`src/rtl/trigger_event_sequencer.sv`:
```
// Sequences one trigger transaction: receiver trigger -> DAQ start -> packet check ->
// event header handshake -> wait for DAQ done -> busy_clear pulse back to the receiver.
//
// state      | meaning
// -----------+------------------------------------------------------------
// S_IDLE     | ready, waiting for a trigger pulse
// S_WAIT_END | acquisition running, waiting for end_flag or timer expiry
// S_HDR      | event header presented, waiting for hdr_ready
// S_ACQ      | header accepted, waiting for DAQ done (live or recorded)
// S_RELEASE  | busy_clear asserted for CLR_PULSE_LEN cycles
module trigger_event_sequencer #(
    parameter int unsigned TIMEOUT_CYCLES = 100000,
    parameter int unsigned CLR_PULSE_LEN  = 4,
    parameter bit          CHECK_SERIAL   = 1'b1
) (
    input  logic        clk,
    input  logic        reset,
    input  logic        trigger,
    input  logic        end_flag,
    input  logic        crc_status,
    input  logic [7:0]  sub_system_id,
    input  logic [7:0]  trigger_type,
    input  logic [31:0] trigger_serial,
    output logic        busy_clear,
    output logic        hold_off,
    output logic        daq_start,
    input  logic        daq_done,
    output logic        hdr_valid,
    input  logic        hdr_ready,
    output logic [7:0]  hdr_sub_system_id,
    output logic [7:0]  hdr_trigger_type,
    output logic [31:0] hdr_trigger_serial,
    output logic [3:0]  hdr_flags,
    output logic [15:0] err_crc_cnt,
    output logic [15:0] err_gap_cnt,
    output logic [15:0] err_timeout_cnt
);

    typedef enum logic [2:0] {
        S_IDLE,
        S_WAIT_END,
        S_HDR,
        S_ACQ,
        S_RELEASE
    } state_t;

    // Down-counter expiring at zero gives the same expiry cycle as counting 0..TIMEOUT_CYCLES-1.
    localparam logic [19:0] TMR_LOAD = 20'(TIMEOUT_CYCLES - 1);
    localparam logic [3:0]  CLR_LOAD = 4'(CLR_PULSE_LEN - 1);

    state_t      state;
    logic [19:0] timer;
    logic [3:0]  clr_cnt;
    logic        first_seen;
    logic [31:0] expected_serial;
    logic        done_seen;
    logic        overrun;

    logic gap_now;
    logic accept;

    assign gap_now = CHECK_SERIAL && first_seen && crc_status
                     && (trigger_serial != expected_serial);
    assign accept  = hdr_valid && hdr_ready;

    function automatic logic [15:0] sat_inc(input logic [15:0] v);
        return (v == 16'hFFFF) ? v : v + 16'd1;
    endfunction

    always_ff @(posedge clk) begin
        if (!reset) begin
            state              <= S_IDLE;
            timer              <= '0;
            clr_cnt            <= '0;
            first_seen         <= 1'b0;
            expected_serial    <= '0;
            done_seen          <= 1'b0;
            overrun            <= 1'b0;
            busy_clear         <= 1'b0;
            hold_off           <= 1'b0;
            daq_start          <= 1'b0;
            hdr_valid          <= 1'b0;
            hdr_sub_system_id  <= '0;
            hdr_trigger_type   <= '0;
            hdr_trigger_serial <= '0;
            hdr_flags          <= '0;
            err_crc_cnt        <= '0;
            err_gap_cnt        <= '0;
            err_timeout_cnt    <= '0;
        end else begin
            daq_start <= 1'b0;
            // An early done or a second trigger must not be lost while an event is in flight.
            if (state != S_IDLE && daq_done) done_seen <= 1'b1;
            if (state != S_IDLE && trigger)  overrun   <= 1'b1;

            case (state)
                S_IDLE: begin
                    if (trigger) begin
                        daq_start <= 1'b1;
                        hold_off  <= 1'b1;
                        done_seen <= 1'b0;
                        overrun   <= 1'b0;
                        timer     <= TMR_LOAD;
                        state     <= S_WAIT_END;
                    end
                end
                S_WAIT_END: begin
                    if (end_flag) begin
                        hdr_sub_system_id  <= sub_system_id;
                        hdr_trigger_type   <= trigger_type;
                        hdr_trigger_serial <= trigger_serial;
                        hdr_flags          <= {overrun | trigger, 1'b0, gap_now, crc_status};
                        if (crc_status) begin
                            expected_serial <= trigger_serial + 32'd1;
                            first_seen      <= 1'b1;
                        end
                        hdr_valid <= 1'b1;
                        state     <= S_HDR;
                    end else if (timer == 20'd0) begin
                        hdr_sub_system_id  <= '0;
                        hdr_trigger_type   <= '0;
                        hdr_trigger_serial <= '0;
                        hdr_flags          <= {overrun | trigger, 1'b1, 1'b0, 1'b0};
                        hdr_valid          <= 1'b1;
                        state              <= S_HDR;
                    end else begin
                        timer <= timer - 20'd1;
                    end
                end
                S_HDR: begin
                    if (accept) begin
                        hdr_valid <= 1'b0;
                        if (!hdr_flags[0] && !hdr_flags[2]) err_crc_cnt <= sat_inc(err_crc_cnt);
                        if (hdr_flags[1]) err_gap_cnt     <= sat_inc(err_gap_cnt);
                        if (hdr_flags[2]) err_timeout_cnt <= sat_inc(err_timeout_cnt);
                        state <= S_ACQ;
                    end else if (trigger) begin
                        hdr_flags[3] <= 1'b1;
                    end
                end
                S_ACQ: begin
                    if (done_seen || daq_done) begin
                        busy_clear <= 1'b1;
                        clr_cnt    <= CLR_LOAD;
                        state      <= S_RELEASE;
                    end
                end
                S_RELEASE: begin
                    if (clr_cnt == 4'd0) begin
                        busy_clear <= 1'b0;
                        hold_off   <= 1'b0;
                        state      <= S_IDLE;
                    end else begin
                        clr_cnt <= clr_cnt - 4'd1;
                    end
                end
                default: state <= S_IDLE;
            endcase
        end
    end

endmodule

```
`config.mk`:
```
export PLATFORM = asap7
export DESIGN_NAME = trigger_event_sequencer
export DESIGN_NICKNAME = d
export VERILOG_FILES = /design/src/rtl/trigger_event_sequencer.sv
export SDC_FILE = /design/constraint.sdc
export NUM_CORES = 1
export LEC_CHECK = 0
export ABC_AREA = 1
export BUFFER_PORTS_ARGS = -buffer_cell BUFx3_ASAP7_75t_R
export CAP_MARGIN = 15
export CORE_AREA = 1 1 18.9 19.1
export CORNER = WC
export DETAILED_ROUTE_END_ITERATION = 8
export DIE_AREA = 0 0 19.9 20.1
export PLACE_DENSITY = 0.8
export SYNTH_ARGS = -nofsm -noshare
export SYNTH_HDL_FRONTEND = slang
export SYNTH_SLANG_ARGS = --single-unit
```
`constraint.sdc`:
```
# times in ps, capacitances in fF
create_clock -name clk -period 450 [get_ports clk]
set_input_delay 67.5 -clock clk [delete_from_list [all_inputs] [get_ports clk]]
set_output_delay 67.5 -clock clk [all_outputs]
set_load 1 [all_outputs]
```
==> Yosys cells after proc, flatten, opt, wreduce, memory -nomap -nowiden <==
Cells that the tools add are included.
W data, S select, Z words.
{ "op_classes": {"addsub": 6, "eq_ne": 18, "n_mux": 39, "n_bitwise": 4, "reduce_logical": 31} }
{ "op_table": {"columns": ["op", "count"], "rows": [
  ["$mux W32", 2],
  ["$mux W20", 3],
  ["$add A16 B1 Y16 const B", 3],
  ["$eq A16 B16 Y1 const B", 3],
  ["$pmux W20 S2", 1],
  ["$add A32 B1 Y32 const B", 1],
  ["$ne A32 B32 Y1", 1],
  ["$mux W8", 3],
  ["$logic_not A20 Y1", 1],
  ["$reduce_and A4 Y1", 5],
  ["$sub A20 B1 Y20 const B", 1],
  ["$mux W3", 6],
  ["$ne A2 B2 Y1 const B", 9],
  ["$mux W4", 4],
  ["$pmux W3 S5", 1],
  ["$reduce_and A3 Y1", 5],
  ["$mux W1", 14],
  ["$reduce_bool A2 Y1", 5],
  ["$pmux W1 S2", 4],
  ["$pmux W4 S2", 1],
  ["$eq A3 B2 Y1 const B", 2],
  ["$logic_and A1 B1 Y1", 6],
  ["$reduce_and A5 Y1", 1],
  ["$logic_not A4 Y1", 1],
  ["11 further kinds", 15]
]} }
{ "word_totals": {"reg_bits": 166, "in_bits": 55, "out_inout_bits": 104} }

==> Logic depth before layout (Yosys ltp) <==
Gate-level depths: netlist (run 1).
{ "logic_depth": {"depth_word": 5, "depth_mapped": 10, "depth_no_buf": 9} }

==> Worst setup path after synthesis (run 1) <==
No wires, ideal clock.
{ "synth_timing": {"path_kind": "register to register", "startpoint": "register state[0]", "endpoint": "register expected_serial[28]", "setup_ps": 30.0, "arrival_time_ps": 414.4, "t_required_ps": 420.0, "path_slack_ps": 5.6, "path_stages_with_launch": 10, "path_buffers": 3, "period_less_slack_ps": 444.4, "path_cell_list": "DFFHQNx1 > INVx4 > AND3x1 > BUFx6f > AND3x1 > INVx1 > BUFx4f > BUFx3 > AO21x1 > AOI21x1"} }
{ "synth_via": {"elab_chain_cells": 2} }
{ "synth_lines": {"columns": ["item", "line_no", "source"], "rows": [
  ["start: declaration", "51", "state_t state;"],
  ["start signal: assignment", "72", "state <= S_IDLE;"],
  ["start signal: assignment", "104", "state <= S_WAIT_END;"],
  ["start signal: assignment", "118", "state <= S_HDR;"],
  ["$eq A3 B1 Y1", "96", "case (state)"],
  ["$reduce_and A3 Y1 (no line)", null, null],
  ["end signal: assignment", "114", "expected_serial <= trigger_serial + 32'd1;"],
  ["end: declaration", "55", "logic [31:0] expected_serial;"]
]} }
No other way between the ends.
A chain may end at the register's enable or synchronous reset.

==> Worst setup path after layout (run 1) <==
{ "layout_timing": {"startpoint": "register state[0]", "endpoint": "register expected_serial[27]"} }
Same word-level chain as after synthesis.

==> results of run 1 <==
Yosys cell counts (all sizes together):
master | number | area (sq um)
BUF | 52 | 4.65
AOI221 | 1 | 0.204
OAI21 | 47 | 5.48
AO22 | 10 | 1.31
NAND3 | 17 | 2.99
DFFHQN | 166 | 48.4
NOR2 | 103 | 9.24
OR2 | 7 | 0.612
AO21 | 106 | 9.27
OA211 | 6 | 0.700
AOI211 | 1 | 0.175
OR4 | 6 | 0.627
OAI22 | 4 | 0.583
NOR3 | 10 | 1.87
OR3 | 7 | 0.612
AOI22 | 1 | 0.146
NAND2 | 94 | 8.92
AOI21 | 93 | 10.8
AND3 | 79 | 7.28
OA21 | 35 | 3.57
AND4 | 8 | 0.860
XOR2 | 26 | 4.17
INV | 186 | 8.56
XNOR2 | 21 | 3.37
AND2 | 76 | 6.71
how the worst max path moves through the flow:
stage	startpoint	to	slack [ps]
after global routing	timer[3]	timer[0]	-8
after floorplan	state[0]	expected_serial[28]	6
final	state[0]	expected_serial[27]	9
after global placement	state[0]	timer[15]	8
after detailed placement	state[0]	timer[15]	-0.7
after CTS	timer[9]	timer[0]	0.5
routing by layer:
layer	share of wire [%]	up-vias	GRT usage (%)	routed length [um]
M3	52	545	19.3	1520
M6	0	0	0	0
M4	10	97	2.68	294
M1	-	4188	-	-
M7	0	-	0	0
M2	36	5412	19.5	1050
M5	2.5	0	1.84	75
where the power goes:
part | internal, mW | leakage (nW) | total (mW) | switching (mW)
clock network | 0.188 | 120 | 0.337 | 0.148
logic | 0.193 | 1790 | 0.418 | 0.224
registers | 0.413 | 427 | 0.433 | 0.0194
metrics by stage:
step	worst slack [ps]	instances	hold slack, ps	TNS, ps	instance area (sq um)
floorplan	5.61	1162	70.9	0	141
global placement	7.93	1461	78.4	0	159
detailed placement	-0.742	1461	79.3	-1.30	159
CTS	0.476	1520	1.48	0	168
global route	-7.60	1539	0.332	-37.6	170
finish	8.69	1539	5.54	0	170
repair_timing:
item / in CTS / in global routing
hold buffers: 25 / 1
pin swaps: 2 / 4
setup endpoints to repair: 8 / 81
hold endpoints to repair: 23 / 1
cloned: 0 / 2
setup buffers: 2 / 16
resized for setup: 1 / 19
state kept, by name, summed over array words and instances, names as in the netlist, 4 cells and up:
| register | flops |
|---|---|
| timer | 20 |
| hdr_trigger_serial | 32 |
| hdr_flags | 4 |
| err_timeout_cnt | 16 |
| hdr_sub_system_id | 8 |
| err_gap_cnt | 16 |
| clr_cnt | 4 |
| hdr_trigger_type | 8 |
| expected_serial | 32 |
| err_crc_cnt | 16 |
layout make-up:
class / count / area [sq um]
repair buffers: 265 / 22.9
clock buffers: 20 / 4.68
fillers: 1545 / 149
flip-flops and latches: 166 / 48.4
clock inverters: 12 / 1.87
well taps: 132 / 3.85
inverters: 186 / 8.66
multi-input cells: 758 / 79.6
layout by cell type, fill, tap and decap left out, drive strengths merged, types with 3 or more instances in the layout:
cell type,Yosys,final
OA21,35,35
OR3,7,7
DFFHQN,166,166
CKINVDC,0,3
AND3,79,79
AND2,76,76
OR4,6,6
XOR2,26,26
BUF,52,285
AND4,8,8
OAI22,4,4
NAND3,17,17
AOI21,93,93
OR2,7,7
NOR3,10,10
OAI21,47,47
AO22,10,10
NAND2,94,94
INV,186,195
OA211,6,6
NOR2,103,103
AO21,106,106
XNOR2,21,21
critical path: cells and delay by family (launching register included):
kind,cells,cell delay [ps]
compound gates,2,63
flops,1,91
simple gates,2,108
buf+inv,4,150
kinds of logic after synthesis:
family          count (synthesis)  share of synthesized area, %
xor+xnor                       47                          5.34
flops                         166                          34.3
simple gates                  407                          28.1
compound gates                304                          22.9
buf+inv                       238                          9.36
==> flow_metrics.env, run 1 <==
export IMPL_r2r_cells=8
export IMPL_cts_buffers=17
export IMPL_final_util_pct=53.4
export IMPL_grt_total_usage_pct=8.96
export IMPL_viasPerCell=6.65
export IMPL_start_util_pct=44.3
export IMPL_detail_route_iter0_violations=204
export IMPL_path_clk_slew_ps=28
export IMPL_rows=66
export IMPL_hold_viol=0
export IMPL_fmax_ghz=2.27
export IMPL_antenna_diode_count=0
export IMPL_worst_pin_slew_ps=150
export IMPL_dieHeight_um=20.1
export IMPL_p_total_mw=1.19
export IMPL_vias=10242
export IMPL_arrival_ps=543
export IMPL_grt_pass1_wl_um=4690
export IMPL_hold_path_class="in2reg"
export IMPL_status="finished, final reports clean"
export IMPL_fin_worst_skew_ps=9.03
export IMPL_yosysSeqAreaShare_pct=34.3
export IMPL_hp_start="reset"
export IMPL_critPathMaxFanout=12
export IMPL_cts_tree="done"
export IMPL_grt_pass1_vias=9668
export IMPL_maxCapViolations=0
export IMPL_htree_num_levels=4
export IMPL_overflow=0
export IMPL_whs_endpoint="hdr_trigger_type[3]"
export IMPL_clock_sinks=166
export IMPL_gp_congestion=0.553
export IMPL_power_density_nw_per_um2=6990
export IMPL_drive_gt1_share_pct=36.7
export IMPL_postRouteAntennaNets=0
export IMPL_crit_required_ps=551
export IMPL_synth_area_per_cell_sq_um=0.121
export IMPL_area_delta_synth_final_pct=20.4
export IMPL_setup_viol=0
export IMPL_nets=1449
export IMPL_drc=0
export IMPL_dp_hpwl_um=2260
export IMPL_grt_max_degree=32
export IMPL_cp_slowest_stage_delay_ps=91
export IMPL_rsz0062_at_grt="true"
export IMPL_synth_distinct_cells=42
export IMPL_min_path_cells=2
export IMPL_fp_dieW_um=19.9
export IMPL_core_sq_um=319
export IMPL_portBuffers=158
export IMPL_cpMaxStageDelayCell="DFFHQNx1"
export IMPL_synthesis_area_sq_um=141
export IMPL_clock_latency_ps=127
export IMPL_syn_instance_count=1162
export IMPL_reg2reg_to="expected_serial[27]"
export IMPL_drv_slew=0
export IMPL_start_kind="flop"
export IMPL_clk_path_buf_depth=2
export IMPL_io_pins=159
export IMPL_dieArea_sq_um=400
export IMPL_critPathKind="reg2reg"
export IMPL_r2r_slack_ps=9
export IMPL_yosysWarnings=1
export IMPL_first_pass_iters=4
export IMPL_path_cells="BUFx2 -> INVx4 -> AND3x2 -> AND3x1 -> INVx2 -> BUFx4f -> AO21x1 -> AOI21x1"
export IMPL_timing_rr_start="state[0]"
export IMPL_totalWireLength_um=2940
export IMPL_finalCritPeriodShare_pct=98.1
export IMPL_clockRootBuffer="BUFx4"
export IMPL_timing_max_slew_rel_slack_pct=53.2
export IMPL_max_vdd_ir_drop_mv=2.81
export IMPL_routedWlPerCell_um=1.91
export IMPL_crit_path_end_kind="flop"
export IMPL_p_leak_nw=2340
export IMPL_syn_nets=1217
export IMPL_period_needed_ps=441
export IMPL_synth_seq_cells=166
Power figures use the tool's default switching activity.
==> run 2, diff against run 1 <==
--- a/config.mk
+++ b/config.mk
@@ -12,6 +12,7 @@
 export CORNER = WC
 export DETAILED_ROUTE_END_ITERATION = 8
 export DIE_AREA = 0 0 19.9 20.1
+export HOLD_SLACK_MARGIN = 10.0
 export PLACE_DENSITY = 0.8
 export SYNTH_ARGS = -nofsm -noshare
 export SYNTH_HDL_FRONTEND = slang
==> run 2 against run 1 <==
Compared with the run above: wire length grew 1.6%; critical endpoint is now expected_serial[29]; global-route usage grew 0.076 points; power is essentially flat.
==> flow_metrics.env, run 2 (synthesized netlist as in run 1, its figures left out) <==
export IMPL_area_delta_synth_final_pct=21.7
export IMPL_drv_slew=0
export IMPL_final_common_cell="INVx1"
export IMPL_most_common_layout_cells="INVx1 (167), DFFHQNx1 (166), BUFx3 (163), BUFx2 (114), AO21x1 (106)"
export IMPL_fmax_ghz=2.27
export IMPL_setup_viol=0
export IMPL_gp_congestion=0.553
export IMPL_grt_total_usage_pct=9.04
export IMPL_routedWlPerCell_um=1.91
export IMPL_crit_path_end_kind="flop"
export IMPL_rows=66
export IMPL_dieArea_sq_um=400
export IMPL_dieHeight_um=20.1
export IMPL_drc=0
export IMPL_grt_max_degree=32
export IMPL_timing_max_slew_rel_slack_pct=54.1
export IMPL_rsz0062_at_grt="true"
export IMPL_clock_latency_ps=126
export IMPL_hold_worst_slack_ps=17.1
export IMPL_status="finished, final reports clean"
export IMPL_io_pins=159
export IMPL_start_util_pct=44.3
export IMPL_worst_pin_slew_ps=147
export IMPL_arrival_ps=545
export IMPL_portBuffers=158
export IMPL_critPathMaxFanout=13
export IMPL_viasPerCell=6.62
export IMPL_totalWireLength_um=2990
export IMPL_hold_viol=0
export IMPL_maxCapViolations=0
export IMPL_largestRegisters="expected_serial x32, hdr_trigger_serial x32, timer x20"
export IMPL_max_vdd_ir_drop_mv=2.84
export IMPL_first_pass_iters=4
export IMPL_core_sq_um=319
export IMPL_antenna_diode_count=0
export IMPL_fp_dieW_um=19.9
export IMPL_detail_route_iter0_violations=210
export IMPL_nets=1477
export IMPL_start_kind="flop"
export IMPL_p_leak_nw=2360
export IMPL_cts_buffers=17
export IMPL_fin_worst_skew_ps=8.67
export IMPL_grt_pass1_vias=9765
export IMPL_period_needed_ps=441
export IMPL_postRouteAntennaNets=0
export IMPL_overflow=0
export IMPL_grt_pass1_wl_um=4740
export IMPL_power_density_nw_per_um2=6910
export IMPL_finalCritPeriodShare_pct=98.0
export IMPL_crit_required_ps=554
export IMPL_path_clk_slew_ps=26
export IMPL_drive_gt1_share_pct=38.0
export IMPL_cts_tree="done"
export IMPL_final_util_pct=54.0
export IMPL_clk_path_buf_depth=2
export IMPL_clockRootBuffer="BUFx4"
export IMPL_htree_num_levels=4
export IMPL_vias=10381
export IMPL_critPathKind="reg2reg"
export IMPL_hold_path_class="in2reg"
export IMPL_dp_hpwl_um=2260
export IMPL_clock_sinks=166
[run 2: changes by cell type in the layout (fill, tap and decap cells not counted), sizes merged]
cell	delta
BUF	+28
[run 2: repair_timing]
item,CTS,global route
pin swaps,2,3
endpoints found under the hold margin,44,17
hold buffers,38,18
endpoints found under the setup margin,8,82
cloned,0,1
resized for setup,1,15
setup buffers,2,15
[run 2: critical path: stages, from the launching register on]
cell	delay, ps
DFFHQNx1	91
BUFx2	47
INVx4	17
AND3x2	53
AND3x2	54
INVx2	24
BUFx6f	40
AO21x1	39
AOI21x1	20
BUFx2	29
[run 2: cell type report]
type / count / area (sq um)
fillers: 1542 / 147
multi-input cells: 758 / 79.6
flip-flops and latches: 166 / 48.4
repair buffers: 293 / 24.8
inverters: 186 / 8.65
clock buffers: 20 / 4.68
well taps: 132 / 3.85
clock inverters: 12 / 1.87
[run 2: through the flow]
stage	TNS (ps)	cell area (sq um)	worst slack, ps	power [mW]	instances
3_3_place_gp	0	159	7.93	0.831	1461
6_report	0	172	9.03	1.19	1567
4_1_cts	0	169	0.476	1.17	1533
3_5_place_dp	-1.30	159	-0.742	0.835	1461
5_1_grt	-5.61	172	-1.95	1.22	1567
2_1_floorplan	0	141	5.61	0.764	1162
[run 2: power by group]
part           switching (mW)  total, mW  internal, mW
sequential             0.0192      0.432         0.413
combinational           0.224      0.418         0.192
clock                   0.149      0.337         0.188
total                   0.392       1.19         0.793
[run 2: path summary, 6_finish.rpt]
path	start	end	slack [ps]	cells past startpoint
min reg2reg	err_crc_cnt[15]	err_crc_cnt[15]	78	1
max reg2reg	state[0]	expected_serial[29]	9	9
min	trigger_serial[5]	expected_serial[5]	17	4
max	state[0]	expected_serial[29]	9	9
[run 2: per-layer routing]
| metal | vias up | global-route usage (%) | wire length (um) |
|---|---|---|---|
| M6 | 0 | 0 | 0 |
| M2 | 5478 | 19.7 | 1070 |
| M4 | 100 | 2.69 | 292 |
| M5 | 0 | 1.82 | 79 |
| M1 | 4244 | - | - |
| M3 | 559 | 19.5 | 1550 |
| M7 | - | 0 | 0 |
==> run 3, diff against run 2 <==
--- a/config.mk
+++ b/config.mk
@@ -10,6 +10,7 @@
 export CAP_MARGIN = 15
 export CORE_AREA = 1 1 18.9 19.1
 export CORNER = WC
+export CTS_BUF_LIST = BUFx8_ASAP7_75t_R BUFx16f_ASAP7_75t_R
 export DETAILED_ROUTE_END_ITERATION = 8
 export DIE_AREA = 0 0 19.9 20.1
 export HOLD_SLACK_MARGIN = 10.0
==> run 3 against run 2 <==
Compared with the run above: wire length down 1.5%; design area is 0.81% lower; worst hold slack got worse by 4.2 ps; die area stayed put; clock power grew 22%; sequential share of layout area is 0.23 points higher; first-iteration DRC count up 11%; register-to-register slack got worse by 4 ps; sequential cell count stayed put; critical path depth up 1; largest power group unchanged; highest routed layer is now M6.
==> flow_metrics.env, run 3 (synthesized netlist as in run 1, its figures left out) <==
export IMPL_totalWireLength_um=2950
export IMPL_portBuffers=158
export IMPL_htree_num_levels=4
export IMPL_routedWlPerCell_um=1.93
export IMPL_setup_viol=0
export IMPL_clk_path_buf_depth=2
export IMPL_cpMaxStageDelayCell="DFFHQNx1"
export IMPL_max_vdd_ir_drop_mv=3.60
export IMPL_cp_slowest_stage_delay_ps=89
export IMPL_p_clk_share_pct=32.8
export IMPL_grt_pass1_wl_um=4740
export IMPL_whs_endpoint="expected_serial[27]"
export IMPL_drive_gt1_share_pct=36.1
export IMPL_p_int_mw=0.846
export IMPL_rsz0062_at_grt="true"
export IMPL_most_common_layout_cells="INVx1 (166), DFFHQNx1 (166), BUFx3 (163), AO21x1 (106), NOR2x1 (99)"
export IMPL_switching_share_pct=32.3
export IMPL_crit_required_ps=534
export IMPL_pre_cts_ws_ps=-0.742
export IMPL_status="finished, final reports clean"
export IMPL_p_switching_mw=0.405
export IMPL_nets=1436
export IMPL_multi_input_area_sq_um=79.5
export IMPL_comb_power_share_pct=32.5
export IMPL_fillCellCount=1532
export IMPL_fp_dieW_um=19.9
export IMPL_core_sq_um=319
export IMPL_overflow=0
export IMPL_fmax_ghz=2.25
export IMPL_final_setup_worst_slack_ps=4.79
export IMPL_finalNonFillerCells=1526
export IMPL_p_total_mw=1.25
export IMPL_critPathKind="reg2reg"
export IMPL_vias=10276
export IMPL_final_util_pct=53.5
export IMPL_dp_hpwl_um=2260
export IMPL_cts_buffers=17
export IMPL_hold_viol=0
export IMPL_drc=0
export IMPL_start_kind="flop"
export IMPL_grt_total_usage_pct=9.05
export IMPL_grt_max_degree=32
export IMPL_p_seq_share_pct=34.6
export IMPL_detail_route_iter0_violations=234
export IMPL_period_needed_ps=445
export IMPL_hold_worst_slack_ps=12.9
export IMPL_critPathMaxFanout=23
export IMPL_worst_pin_slew_ps=147
export IMPL_start_util_pct=44.3
export IMPL_fin_worst_skew_ps=9.46
export IMPL_path_clk_slew_ps=20
export IMPL_reg2reg_to="timer[0]"
export IMPL_p_leak_nw=2360
export IMPL_crit_path_end_kind="flop"
export IMPL_dieArea_sq_um=400
export IMPL_place_inst=1461
export IMPL_timing_max_slew_rel_slack_pct=53.9
export IMPL_cts_tree="done"
export IMPL_maxCapViolations=0
export IMPL_gp_congestion=0.553
export IMPL_path_cells="BUFx2 -> INVx4 -> AND3x1 -> BUFx10 -> INVx2 -> OAI21x1 -> BUFx6f -> BUFx3 -> NAND2x1 -> AOI21x1"
export IMPL_grt_pass1_vias=9745
export IMPL_r2r_cells=10
export IMPL_postRouteAntennaNets=0
export IMPL_dieHeight_um=20.1
export IMPL_area_delta_synth_final_pct=20.7
export IMPL_min_path_cells=4
export IMPL_hold_path_class="in2reg"
export IMPL_hp_start="trigger_serial[27]"
export IMPL_clockRootBuffer="BUFx8"
export IMPL_clock_sinks=166
export IMPL_power_density_nw_per_um2=7350
export IMPL_io_pins=159
export IMPL_drv_slew=0
export IMPL_arrival_ps=529
export IMPL_largestRegisters="expected_serial x32, hdr_trigger_serial x32, timer x20"
export IMPL_clock_latency_ps=114
export IMPL_timing_rr_start="state[0]"
export IMPL_antenna_diode_count=0
export IMPL_finalCritPeriodShare_pct=98.9
export IMPL_r2r_slack_ps=5
export IMPL_viasPerCell=6.73
export IMPL_first_pass_iters=6
export IMPL_rows=66
export IMPL_seq_area_sq_um=48.4
[run 3: cell types whose count changed in the layout (fill, tap and decap cells not counted), sizes merged]
cell,previous run,this run
BUF,313,272
[run 3: power groups by stage]
stage	logic, mW	clock network (mW)	registers (mW)
after floorplan	0.317	0	0.447
after global placement	0.386	0	0.445
after detailed placement	0.389	0	0.445
after CTS	0.395	0.414	0.434
after global routing	0.428	0.424	0.436
final	0.408	0.411	0.434
[run 3: what timing repair did]
| item | in CTS | in global routing |
|---|---|---|
| hold endpoints to repair | 18 | 1 |
| gates cloned | 0 | 1 |
| hold buffers | 18 | 1 |
| endpoints found under the setup margin | 6 | 81 |
| resized for setup | 1 | 17 |
| setup buffers | 2 | 11 |
| pin swaps | 2 | 5 |
[run 3: worst max-delay path by stage]
| stage | end | slack [ps] | cells after the start | startpoint |
|---|---|---|---|---|
| floorplan | expected_serial[28] | 6 | 9 | state[0] |
| global placement | timer[15] | 8 | 9 | state[0] |
| detailed placement | timer[15] | -0.7 | 9 | state[0] |
| CTS | hdr_flags[2] | 1 | 9 | timer[0] |
| global route | timer[0] | -10 | 10 | timer[4] |
| finish | timer[0] | 5 | 10 | state[0] |
[run 3: area by class of cell]
class                      count  share of cell area [%]
clock buffer                  20                    3.68
multi-input combinational    758                    46.7
timing repair buffer         252                    12.8
sequential                   166                    28.4
tap                          132                    2.26
inverter                     186                    5.08
clock inverter                12                    1.09
[run 3: metal layers]
layer | GRT usage [%] | wire, um
M2 | 19.7 | 1050
M3 | 19.5 | 1530
M4 | 2.69 | 283
M5 | 1.81 | 76
M6 | 0 | 3
M7 | 0 | 0
[run 3: worst max-delay path: cells and delay by family (launching register included)]
kind / cells / cell delay [ps]
simple gates: 2 / 62
flops: 1 / 89
compound gates: 2 / 49
buf+inv: 6 / 210
[run 3: per-stage QoR]
stage	instance area (sq um)	TNS [ps]
final	170	0
after CTS	169	0
after floorplan	141	0
after global routing	170	-42.3
after global placement	159	0
after detailed placement	159	-1.30
